## src/rtl/acc_cpu_core.sv

```systemverilog
// Accumulator CPU core: FETCH/DECODE/EXEC multi-cycle machine over a synchronous instruction ROM.
// Optional macro ACC_CPU_ILLEGAL_TRAP_EN turns opcode 15 into a trap that sets err and halts.
module acc_cpu_core #(
    parameter  int DATA_W  = 8,
    parameter  int NREG    = 4,
    parameter  int PC_W    = 6,
    localparam int RA_W    = $clog2(NREG),
    localparam int INSTR_W = 4 + RA_W + DATA_W
) (
    input  logic               clk,
    input  logic               rst_n,
    input  logic               start,
    output logic [PC_W-1:0]    imem_addr,
    input  logic [INSTR_W-1:0] imem_data,
    output logic [DATA_W-1:0]  out_data,
    output logic               out_valid,
    output logic [DATA_W-1:0]  acc,
    output logic               halted,
    output logic               err
);

    typedef enum logic [2:0] {
        S_IDLE, S_FETCH, S_DECODE, S_EXEC, S_HALT
    } state_t;

    localparam logic [3:0] OP_NOP  = 4'd0;
    localparam logic [3:0] OP_LDI  = 4'd1;
    localparam logic [3:0] OP_MOV  = 4'd2;
    localparam logic [3:0] OP_LDR  = 4'd3;
    localparam logic [3:0] OP_ADD  = 4'd4;
    localparam logic [3:0] OP_SUB  = 4'd5;
    localparam logic [3:0] OP_AND  = 4'd6;
    localparam logic [3:0] OP_OR   = 4'd7;
    localparam logic [3:0] OP_XOR  = 4'd8;
    localparam logic [3:0] OP_SHL  = 4'd9;
    localparam logic [3:0] OP_JMP  = 4'd10;
    localparam logic [3:0] OP_JZ   = 4'd11;
    localparam logic [3:0] OP_JC   = 4'd12;
    localparam logic [3:0] OP_OUT  = 4'd13;
    localparam logic [3:0] OP_HALT = 4'd14;
    localparam logic [3:0] OP_ILL  = 4'd15;

    state_t             r_state;
    logic [PC_W-1:0]    r_pc;
    logic [DATA_W-1:0]  r_acc;
    logic               r_z;
    logic               r_c;
    logic [INSTR_W-1:0] r_ir;
    logic [DATA_W-1:0]  r_out_data;
    logic               r_out_valid;
    logic               r_halted;
    logic [DATA_W-1:0]  r_regs [NREG];

    logic [3:0]         w_op;
    logic [RA_W-1:0]    w_ra;
    logic [DATA_W-1:0]  w_imm;
    logic [DATA_W-1:0]  w_rv;
    logic [DATA_W:0]    w_wide;
    logic [DATA_W-1:0]  w_acc_n;
    logic               w_z_n;
    logic               w_c_n;
    logic               w_setz;
    logic               w_jump;
    logic               w_trap;

    assign w_op  = r_ir[INSTR_W-1 -: 4];
    assign w_ra  = r_ir[DATA_W +: RA_W];
    assign w_imm = r_ir[DATA_W-1:0];
    assign w_rv  = r_regs[w_ra];

    assign imem_addr = r_pc;
    assign out_data  = r_out_data;
    assign out_valid = r_out_valid;
    assign acc       = r_acc;
    assign halted    = r_halted;

    // Datapath for the instruction held in IR; only committed in EXEC.
    always_comb begin
        w_wide  = '0;
        w_acc_n = r_acc;
        w_z_n   = r_z;
        w_c_n   = r_c;
        w_setz  = 1'b0;
        w_jump  = 1'b0;
        w_trap  = 1'b0;
        case (w_op)
            OP_LDI: begin w_acc_n = w_imm; w_setz = 1'b1; end
            OP_LDR: begin w_acc_n = w_rv;  w_setz = 1'b1; end
            OP_ADD: begin
                w_wide  = {1'b0, r_acc} + {1'b0, w_rv};
                w_acc_n = w_wide[DATA_W-1:0];
                w_c_n   = w_wide[DATA_W];
                w_setz  = 1'b1;
            end
            OP_SUB: begin
                // top bit of the widened difference is the borrow
                w_wide  = {1'b0, r_acc} - {1'b0, w_rv};
                w_acc_n = w_wide[DATA_W-1:0];
                w_c_n   = w_wide[DATA_W];
                w_setz  = 1'b1;
            end
            OP_AND: begin w_acc_n = r_acc & w_rv; w_setz = 1'b1; end
            OP_OR:  begin w_acc_n = r_acc | w_rv; w_setz = 1'b1; end
            OP_XOR: begin w_acc_n = r_acc ^ w_rv; w_setz = 1'b1; end
            OP_SHL: begin
                w_acc_n = {r_acc[DATA_W-2:0], 1'b0};
                w_c_n   = r_acc[DATA_W-1];
                w_setz  = 1'b1;
            end
            OP_JMP: w_jump = 1'b1;
            OP_JZ:  w_jump = r_z;
            OP_JC:  w_jump = r_c;
`ifdef ACC_CPU_ILLEGAL_TRAP_EN
            OP_ILL: w_trap = 1'b1;
`endif
            default: ;
        endcase
        if (w_setz) w_z_n = (w_acc_n == '0);
    end

    always_ff @(posedge clk or negedge rst_n) begin
        if (!rst_n) begin
            r_state     <= S_IDLE;
            r_pc        <= '0;
            r_acc       <= '0;
            r_z         <= 1'b0;
            r_c         <= 1'b0;
            r_ir        <= '0;
            r_out_data  <= '0;
            r_out_valid <= 1'b0;
            r_halted    <= 1'b0;
            for (int i = 0; i < NREG; i++) r_regs[i] <= '0;
        end else begin
            r_out_valid <= 1'b0;
            case (r_state)
                S_IDLE: begin
                    if (start) begin
                        r_state <= S_FETCH;
                        r_pc    <= '0;
                        r_acc   <= '0;
                        r_z     <= 1'b0;
                        r_c     <= 1'b0;
                    end
                end
                S_FETCH:  r_state <= S_DECODE;
                S_DECODE: begin
                    r_ir    <= imem_data;
                    r_state <= S_EXEC;
                end
                S_EXEC: begin
                    r_acc <= w_acc_n;
                    r_z   <= w_z_n;
                    r_c   <= w_c_n;
                    if (w_op == OP_MOV) r_regs[w_ra] <= r_acc;
                    if (w_op == OP_OUT) begin
                        r_out_data  <= r_acc;
                        r_out_valid <= 1'b1;
                    end
                    // HALT and trap leave PC on the offending instruction
                    if (w_op == OP_HALT || w_trap) begin
                        r_state  <= S_HALT;
                        r_halted <= 1'b1;
                    end else begin
                        r_state <= S_FETCH;
                        r_pc    <= w_jump ? w_imm[PC_W-1:0] : r_pc + 1'b1;
                    end
                end
                S_HALT: begin
                    if (!start) begin
                        r_state  <= S_IDLE;
                        r_halted <= 1'b0;
                    end
                end
                default: r_state <= S_IDLE;
            endcase
        end
    end

`ifdef ACC_CPU_ILLEGAL_TRAP_EN
    logic r_err;
    always_ff @(posedge clk or negedge rst_n) begin
        if (!rst_n)                              r_err <= 1'b0;
        else if (r_state == S_IDLE && start)     r_err <= 1'b0;
        else if (r_state == S_EXEC && w_trap)    r_err <= 1'b1;
    end
    assign err = r_err;
`else
    assign err = 1'b0;
`endif

endmodule
```

## config.mk

```make
export PLATFORM = ihp-sg13g2
export DESIGN_NAME = acc_cpu_core
export DESIGN_NICKNAME = d
export VERILOG_FILES = /design/src/rtl/acc_cpu_core.sv
export SDC_FILE = /design/constraint.sdc
export NUM_CORES = 1
export LEC_CHECK = 0
export BUFFER_PORTS_ARGS = -buffer_cell sg13g2_buf_2
export CORE_ASPECT_RATIO = 0.5
export CORE_UTILIZATION = 54
export DETAILED_ROUTE_END_ITERATION = 16
export GPL_TIMING_DRIVEN = 0
export PLACE_DENSITY = 0.76
export SKIP_CTS_REPAIR_TIMING = 1
export SYNTH_ARGS = -nofsm -noshare
export SYNTH_HDL_FRONTEND = slang
export SYNTH_SLANG_ARGS = --single-unit
```

## constraint.sdc

```tcl
create_clock -name clk -period 2.15 [get_ports clk]
set_input_delay 0.43 -clock clk [delete_from_list [all_inputs] [get_ports clk]]
set_output_delay 0.43 -clock clk [all_outputs]
set_load 0.005 [all_outputs]
```

==> impl_metrics.toml, run 1 <==
[outcome]
status = "complete, but fails checks"
violations = "fanout limit, setup timing"

[route]
post_drt_via_cell_ratio = 6.84
routed_wl_um = 20700
drtIter0Drc = 404
dr.pass1.iters = 5
ant_nets = 0
wire_per_inst_um = 29.6
vias = 4778
drc = 0

[timing]
fmax_mhz = 465
hold_violations = 0
period_needed_ns = 2.15
worst_pin_slew_ns = 0.359
holdWs_ns = 0.287
setup_ws_ns = -0.00273
finalCritPeriodShare_pct = 100
drv_fanout = 1
rsz0062_at_grt = "yes"
finClkSkew_ns = 0.0116
relSlewSlack_pct = 85.7
final_max_slew_viol_count = 0
setup_violations = 1

[worst_setup_path]
r2r_cells = 15
startpoint_type = "flip-flop"
cpMaxStageDelayCell = "mux4_1"
cp_cell_sequence = "buf_8, buf_16, mux4_1, buf_8, buf_16, nand2_1, nand3_1, buf_4, o21ai_1, nand3_1, buf_4, xnor2_1, a221oi_1, nand4_1, o21ai_1"
worstPathArrival_ns = 2.30
setup.worst_path.class = "reg2reg"
slowest_delay_ns = 0.27
cp-end-kind = "flip-flop"
cp_data_required_time_ns = 2.30
cp_max_fo = 8

[global_route]
grt_max_degree = 17
gr-usage-all-layers_pct = 10.0
grt_pass1_vias = 4802
grt_overflow_total = 0
antenna_found_initial = 0
grt_pass1_wl_um = 31500

[placed_design]
gp_congestion = 0.516
numPortBuffers = 40
dp_hpwl_um = 15300

[yosys]
syn_nets = 582
syn_area_um2 = 9030
synth_cell_types = 38
synth_seq_area_share_pct = 40.7
synth-main-ff-cell = "dfrbpq_1"
ys_ff_latch = 75
synth_cells = 565
ys.warnings.count = 1
syn_avg_cell_area_um2 = 16.0

[clocking]
cts.sinks = 75
h-tree-depth = 4
path_clk_slew_ns = 0.03
clockRootBuffer = "buf_8"
clockBufferDepth = 2
clk_latency_ns = 0.30
cts_tree = "done"
cts_buffers = 17

[floorplan]
die_x_um = 218
row_count = 23
initial_core_util_pct = 57.0
tap_cells = 0
core-area_um2 = 15900
io_pins = 42
die_h_um = 126
die_area_um2 = 27600

[hold_path]
hold_class = "reg2reg"
min_path_cells = 2

[finish]
syn_to_final_growth_pct = 20.3
layout-drive-gt1-share_pct = 14.6
layout.nets = 713
nFillCells = 764
num_antenna_cells = 0

[flow_run]
max-cap-violations = 0

[pwr]
leakage_uw = 0.390
ir_drop_uv = 8190
finalPower_uw = 7860
p_per_area_nw_per_um2 = 723
==> state kept, by name, summed over array words and instances, names as in the netlist <==
| register | cells |
|---|---|
| r_regs | 32 |
| acc | 8 |
| halted | 1 |
| r_state | 3 |
| out_data | 8 |
| r_c | 1 |
| r_z | 1 |
| out_valid | 1 |
| r_ir | 14 |
| imem_addr | 6 |
==> cell families after synthesis <==
group,after synthesis,synth area share (%)
simple gates,203,19.3
compound gates,133,15.1
buf+inv,77,8.44
flops,75,40.7
mux,61,14.0
xor+xnor,15,2.41
other cells,1,0.0803
==> critical path, delay by kind of cell (launching register included) <==
kind | cells | cell delay, ns
buffers and inverters | 6 | 0.54
AO/OA/AOI/OAI | 3 | 0.45
AND/OR/NAND/NOR | 4 | 0.43
multiplexers | 1 | 0.27
flip-flops | 1 | 0.21
XOR/XNOR | 1 | 0.09
==> through the flow <==
stage | TNS [ns] | area, um2 | instances | utilization, % | setup WS, ns
after floorplan | 0 | 9030 | 565 | - | 0.379
after global placement | -0.000259 | 9400 | 605 | 59.3 | -0.000259
after detailed placement | -1.31 | 9750 | 654 | 61.5 | -0.419
after CTS | -1.66 | 10500 | 676 | 66.4 | -0.471
after global routing | -0.220 | 10900 | 699 | 68.5 | -0.113
final | -0.00273 | 10900 | 699 | 68.5 | -0.00273
==> final cells by class <==
class	count	area (um2)	share of cell area, %
inverter	23	129	1.19
multi-input combinational	412	4620	42.5
tie	1	7.26	0.0668
buffer	53	588	5.41
clock inverter	5	27.2	0.250
timing repair buffer	113	1070	9.86
sequential	75	3680	33.8
clock buffer	17	749	6.89
==> per-layer routing <==
metal | GRT usage, % | wire length [um] | vias up
Metal3 | 17.6 | 10200 | 245
Metal4 | 0.547 | 1430 | 11
Metal1 | - | - | 2328
Metal2 | 22.3 | 8900 | 2194
Metal5 | 0.264 | 181 | -
==> report_power, final <==
part / total, uW / internal, uW / switching, uW
clock: 1600 / 1120 / 480
combinational: 3420 / 1620 / 1800
sequential: 2840 / 2610 / 227
==> synthesized netlist by cell type, types with 4 or more instances <==
| cell | number | area (um2) |
|---|---|---|
| o21ai_1 | 62 | 562 |
| buf_1 | 36 | 261 |
| inv_1 | 21 | 114 |
| mux2_1 | 53 | 962 |
| dfrbpq_1 | 75 | 3670 |
| or2_1 | 4 | 36.3 |
| nor2_1 | 48 | 348 |
| buf_8 | 10 | 236 |
| nor4_1 | 7 | 76.2 |
| nand2b_1 | 13 | 118 |
| xor2_1 | 5 | 72.6 |
| a221oi_1 | 13 | 189 |
| nand3_1 | 22 | 200 |
| a21oi_1 | 24 | 218 |
| a21o_1 | 8 | 102 |
| nand2_1 | 51 | 370 |
| buf_4 | 5 | 72.6 |
| xnor2_1 | 10 | 145 |
| and2_1 | 14 | 127 |
| a22oi_1 | 24 | 260 |
| nor2b_1 | 17 | 154 |
| nor3_1 | 5 | 45.4 |
| nand4_1 | 9 | 98.0 |
| mux4_1 | 8 | 305 |
==> cell usage in the layout (no fill, tap or decap), types with 2 or more instances in the layout <==
cell type	count
nand3b_1	2
buf_2	44
nor4_1	6
dfrbpq_2	2
nand4_1	9
xor2_1	5
and2_1	14
nor3_1	4
a21o_1	8
buf_4	9
or2_1	4
nand3_1	22
a21oi_1	24
a221oi_1	13
inv_2	2
buf_16	19
nor2_1	46
a22oi_1	24
inv_1	26
buf_8	13
buf_1	98
and3_1	2
or2_2	2
o21ai_1	62
mux2_1	53
dfrbpq_1	73
nor2b_1	17
and4_2	2
nand2b_1	13
xnor2_1	10
mux4_1	8
nor2_2	2
a21oi_2	2
nand2_1	50
==> path summary, 6_finish.rpt <==
kind | slack (ns) | startpoint | end
min in group asynchronous | 0.51 | rst_n | acc[6]
worst min-delay path | 0.29 | r_regs[16] | r_regs[16]
worst min register to register | 0.29 | r_regs[16] | r_regs[16]
max in group asynchronous | 0.75 | rst_n | r_ir[9]
worst max register to register | -0.003 | r_ir[9] | r_z
worst max-delay path | -0.003 | r_ir[9] | r_z
Note: power is estimated with default switching activity, not from simulation.
==> run 2, diff against run 1 <==
--- a/config.mk
+++ b/config.mk
@@ -11,7 +11,9 @@
 export DETAILED_ROUTE_END_ITERATION = 16
 export GPL_TIMING_DRIVEN = 0
 export PLACE_DENSITY = 0.76
+export REMOVE_ABC_BUFFERS = 1
 export SKIP_CTS_REPAIR_TIMING = 1
+export SKIP_LAST_GASP = 1
 export SYNTH_ARGS = -nofsm -noshare
 export SYNTH_HDL_FRONTEND = slang
 export SYNTH_SLANG_ARGS = --single-unit
==> run 2 against run 1 <==
  * The flow still finishes with violations (fanout limit, setup timing)
  * Clock skew fell by 0.0068 ns
  * Critical path depth decreased by 3
  * Setup slack worse by 0.094 ns
  * Final area decreased by 5.5%
  * First-iteration DRC count shrank 8.7%
  * Core utilization is 3.8 points lower
  * Cell count fell by 5.4%
  * Count of clock-buffer cells in the layout stayed put
  * Combinational power fell by 12%
  * Non-clock buffer count down 38
  * Global-route usage is 0.75 points lower
  * Critical path type unchanged
  * Largest cell class unchanged
  * Highest routed layer unchanged
==> impl_metrics.toml, run 2 (synthesis results as in run 1) <==
[worst_setup_path]
cp-end-kind = "flip-flop"
setup.worst_path.end = "r_z"
worstPathArrival_ns = 2.40
cp_data_required_time_ns = 2.30
r2r_cells = 12
r2r_start = "r_ir[9]"
crit_start = "r_ir[9]"
cp_max_fo = 8
startpoint_type = "flip-flop"
r2r_end = "r_z"
r2r_setup_slack_ns = -0.1
setup.worst_path.class = "reg2reg"

[timing]
fmax_mhz = 445
setup_ws_ns = -0.0969
setup-tns-final_ns = -0.0969
holdWs_ns = 0.288
setup_violations = 1
period_needed_ns = 2.25
drv_fanout = 1
final_max_slew_viol_count = 0
finClkSkew_ns = 0.00487
finalCritPeriodShare_pct = 105
worst_pin_slew_ns = 0.500
rsz0062_at_grt = "yes"
relSlewSlack_pct = 80.1
hold_violations = 0

[finish]
final_cell_mix = "buf_1 (78), dfrbpq_1 (74), o21ai_1 (62)"
fin_area_um2 = 10300
largest_reg_flops = 32
layout.nets = 675
layout-drive-gt1-share_pct = 12.6
final_util_pct = 64.8
regMostFlops = "r_regs"
final_common_cell = "buf_1"
num_antenna_cells = 0
reg_top3 = "r_regs: 32 flops, r_ir: 14 flops"
syn_to_final_growth_pct = 13.7

[route]
dr.pass1.iters = 5
vias = 4631
drtIter0Drc = 369
ant_nets = 0
wl_metal3_um = 9060
wl_metal4_um = 985
post_drt_via_cell_ratio = 7.01
drc = 0
wirelength_metal2_um = 8890
routed_wl_um = 19000
wire_per_inst_um = 28.8

[flow_run]
max-cap-violations = 0

[floorplan]
io_pins = 42
die_x_um = 218
die_h_um = 126
die_area_um2 = 27600
core-area_um2 = 15900
initial_core_util_pct = 57.0
row_count = 23
tap_cells = 0

[clocking]
clockRootBuffer = "buf_8"
cts_tree = "done"
clockBufferDepth = 2
path_clk_slew_ns = 0.03
cts.sinks = 75
clk_latency_ns = 0.30
h-tree-depth = 4
cts_buffers = 17

[placed_design]
gp_congestion = 0.509
numPortBuffers = 40
placed_cell_area_um2 = 9290
dp_hpwl_um = 14200

[pwr]
ir_drop_uv = 13300
finalPower_uw = 7440
p_per_area_nw_per_um2 = 725
leakage_uw = 0.420

[global_route]
antenna_found_initial = 0
grt_overflow_total = 0
gr-usage-all-layers_pct = 9.28
grt_max_degree = 17
grt_pass1_wl_um = 29300
grt_pass1_vias = 4439

[outcome]
violations = "fanout limit, setup timing"
status = "complete, but fails checks"

[hold_path]
hold_class = "reg2reg"
-- run 2: how the worst min path moves through the flow --
| stage | from | to | slack (ns) | depth (start not counted) |
|---|---|---|---|---|
| floorplan | r_regs[17] | r_regs[17] | 0.26 | 2 |
| global placement | r_regs[0] | r_regs[0] | 0.27 | 2 |
| detailed placement | r_regs[22] | r_regs[22] | 0.28 | 2 |
| CTS | r_regs[4] | r_regs[4] | 0.29 | 2 |
| global route | imem_data[13] | r_ir[13] | 0.29 | 3 |
| finish | r_regs[4] | r_regs[4] | 0.29 | 2 |
-- run 2: per-layer routing --
layer	GRT usage (%)	part of all wire, %	vias up
Metal1	-	-	2234
Metal2	22.4	47	2192
Metal3	15.5	48	196
Metal4	0.133	5.2	9
Metal5	0	0.42	-
-- run 2: power by group --
group	total, uW	internal, uW	switching [uW]
Clock	1580	1120	464
Sequential	2840	2610	230
Combinational	3020	1330	1690
Total	7440	5060	2380
-- run 2: critical path, cell delays in order (launching register included) --
cell and delay, ns:
dfrbpq_1 0.20, buf_4 0.15, mux4_1 0.27, buf_2 0.14, a21oi_1 0.11, a221oi_1 0.06, buf_2 0.12, o21ai_1 0.11
nand3_1 0.19, xnor2_1 0.15, a221oi_1 0.21, nand4_1 0.24, o21ai_1 0.15
-- run 2: cell type report --
cell class,instances,area (um2)
clock buffer,17,749
clock inverter,5,27.2
fill,772,5590
inverter,23,129
multi-input combinational,412,4620
sequential,75,3680
tie,1,7.26
timing repair buffer,128,1070
-- run 2: metrics by stage --
step           instances  setup slack (ns)
6_report             661           -0.0969
3_3_place_gp         551            -0.407
3_5_place_dp         623            -0.316
5_1_grt              661            -0.191
4_1_cts              645            -0.385
2_1_floorplan        511             0.185
==> run 3, diff against run 2 <==
--- a/config.mk
+++ b/config.mk
@@ -11,6 +11,7 @@
 export DETAILED_ROUTE_END_ITERATION = 16
 export GPL_TIMING_DRIVEN = 0
 export PLACE_DENSITY = 0.76
+export RECOVER_POWER = 50
 export REMOVE_ABC_BUFFERS = 1
 export SKIP_CTS_REPAIR_TIMING = 1
 export SKIP_LAST_GASP = 1
==> constraint.sdc (replaced) <==
create_clock -name clk -period 2.3 [get_ports clk]
set_input_delay 0.46 -clock clk [delete_from_list [all_inputs] [get_ports clk]]
set_output_delay 0.46 -clock clk [all_outputs]
set_load 0.005 [all_outputs]
==> run 3 against run 2 <==
  * The run still ends with fanout limit, setup timing unresolved
  * Non-clock buffer count shrank 9
  * Routed wire length shrank 1.6%
  * Largest cell class unchanged
  * Setup slack gained 0.091 ns
  * Global-route usage is the same
==> impl_metrics.toml, run 3 (synthesis results as in run 1) <==
[pwr]
power_frac_seq_pct = 38.7
switching_share_pct = 32.0
finalPower_uw = 6840
p_sw_uw = 2190
p_per_area_nw_per_um2 = 678
pwr-share-clk_pct = 21.6
ir_drop_uv = 12200
combinationalPowerShare_pct = 39.7
leakage_uw = 0.427
p_int_uw = 4650

[timing]
relSlewSlack_pct = 79.5
setup_violations = 1
holdWs_ns = 0.290
period_needed_ns = 2.31
worst_pin_slew_ns = 0.514
hold_violations = 0
fmax_mhz = 434
drv_fanout = 1
finClkSkew_ns = 0.00390
final_max_slew_viol_count = 0
setup-tns-final_ns = -0.00619
finalCritPeriodShare_pct = 100
setup_ws_ns = -0.00619
rsz0062_at_grt = "yes"

[floorplan]
die_h_um = 126
core-area_um2 = 15900
die_x_um = 218
row_count = 23
die_area_um2 = 27600
initial_core_util_pct = 57.0
io_pins = 42
tap_cells = 0

[placed_design]
dp_hpwl_um = 14200
placed_cells = 623
numPortBuffers = 40
gp_congestion = 0.509

[route]
drtIter0Drc = 349
post_drt_via_cell_ratio = 6.96
wire_per_inst_um = 28.7
drc = 0
dr.pass1.iters = 5
ant_nets = 0
routed_wl_um = 18700
vias = 4538

[worst_setup_path]
startpoint_type = "flip-flop"
worstPathArrival_ns = 2.46
cp_top_family = "compound AO/OA/AOI/OAI gates"
cp-end-kind = "flip-flop"
cp_max_fo = 8
setup.worst_path.class = "reg2reg"
cp_data_required_time_ns = 2.45
cp_cell_sequence = "buf_2, mux4_1, buf_1, a21oi_1, a221oi_1, buf_2, o21ai_1, nand3_1, xnor2_1, a221oi_1, nand4_1, o21ai_1"
cpMaxStageDelayCell = "mux4_1"
slowest_delay_ns = 0.30
cp_num_buf_inv = 3

[global_route]
grt_max_degree = 17
antenna_found_initial = 0
grt_pass1_wl_um = 29300
grt_overflow_total = 0
gr-usage-all-layers_pct = 9.28
grt_pass1_vias = 4439

[finish]
syn_to_final_growth_pct = 11.8
layout-drive-gt1-share_pct = 8.59
final_common_cell = "buf_1"
final_cell_mix = "buf_1 (93), dfrbpq_1 (75), o21ai_1 (62)"
reg_top3 = "r_regs: 32 flops, r_ir: 14 flops"
regMostFlops = "r_regs"
num_antenna_cells = 0
stdcell_count = 652
largest_reg_flops = 32
layout.nets = 666

[clocking]
cts_tree = "done"
clockBufferDepth = 2
h-tree-depth = 4
cts_buffers = 17
clk_latency_ns = 0.30
path_clk_slew_ns = 0.03
cts.sinks = 75
clockRootBuffer = "buf_8"

[outcome]
status = "complete, but fails checks"
violations = "fanout limit, setup timing"

[flow_run]
max-cap-violations = 0

[hold_path]
hold_class = "reg2reg"
## run 3: changes by cell type in the layout (fill, tap and decap cells not counted), moves of 2 or more
| cell | before | now |
|---|---|---|
| buf_1 | 78 | 93 |
| buf_2 | 45 | 26 |
| buf_4 | 3 | 0 |
| buf_8 | 3 | 1 |
## run 3: tightest hold or removal path, cell delays in order (launching register included)
cell      delay (ns)
dfrbpq_1        0.18
nand2_1         0.04
o21ai_1         0.04
## run 3: per-layer routing
layer / vias to the layer above / track usage [%] / routed length (um)
Metal5: - / 0 / 17
Metal4: 4 / 0.133 / 827
Metal3: 149 / 15.5 / 9010
Metal2: 2166 / 22.4 / 8870
Metal1: 2219 / - / -
## run 3: power groups by stage
stage	Combinational (uW)	Sequential, uW	Clock (uW)
6_report	2720	2650	1480
5_1_grt	2950	2680	1550
4_1_cts	2640	2650	1500
3_5_place_dp	2620	2660	0
3_3_place_gp	2120	2930	0
2_1_floorplan	1660	2770	0
## run 3: through the flow
stage / util [%] / setup WS (ns) / cell area [um2]
6_report: 63.7 / -0.00619 / 10100
5_1_grt: 63.7 / -0.135 / 10100
2_1_floorplan: - / 0.335 / 8400
3_3_place_gp: 55.3 / -0.257 / 8760
4_1_cts: 63.5 / -0.235 / 10100
3_5_place_dp: 58.6 / -0.166 / 9290
## run 3: worst paths after layout
| path | startpoint | endpoint | slack (ns) | cells after the start |
|---|---|---|---|---|
| max reg2reg | r_ir[9] | r_z | -0.006 | 12 |
| min reg2reg | r_regs[22] | r_regs[22] | 0.29 | 2 |
| max in group asynchronous | rst_n | r_regs[29] | 1.02 | 5 |
| max | r_ir[9] | r_z | -0.006 | 12 |
| min in group asynchronous | rst_n | r_ir[13] | 0.48 | 2 |
| min | r_regs[22] | r_regs[22] | 0.29 | 2 |
## run 3: area by class of cell
class                      instances  area, um2
multi-input combinational        412       4600
tie                                1       7.26
timing repair buffer             119        911
inverter                          23        129
fill                             776       5760
clock inverter                     5       27.2
sequential                        75       3670
clock buffer                      17        749
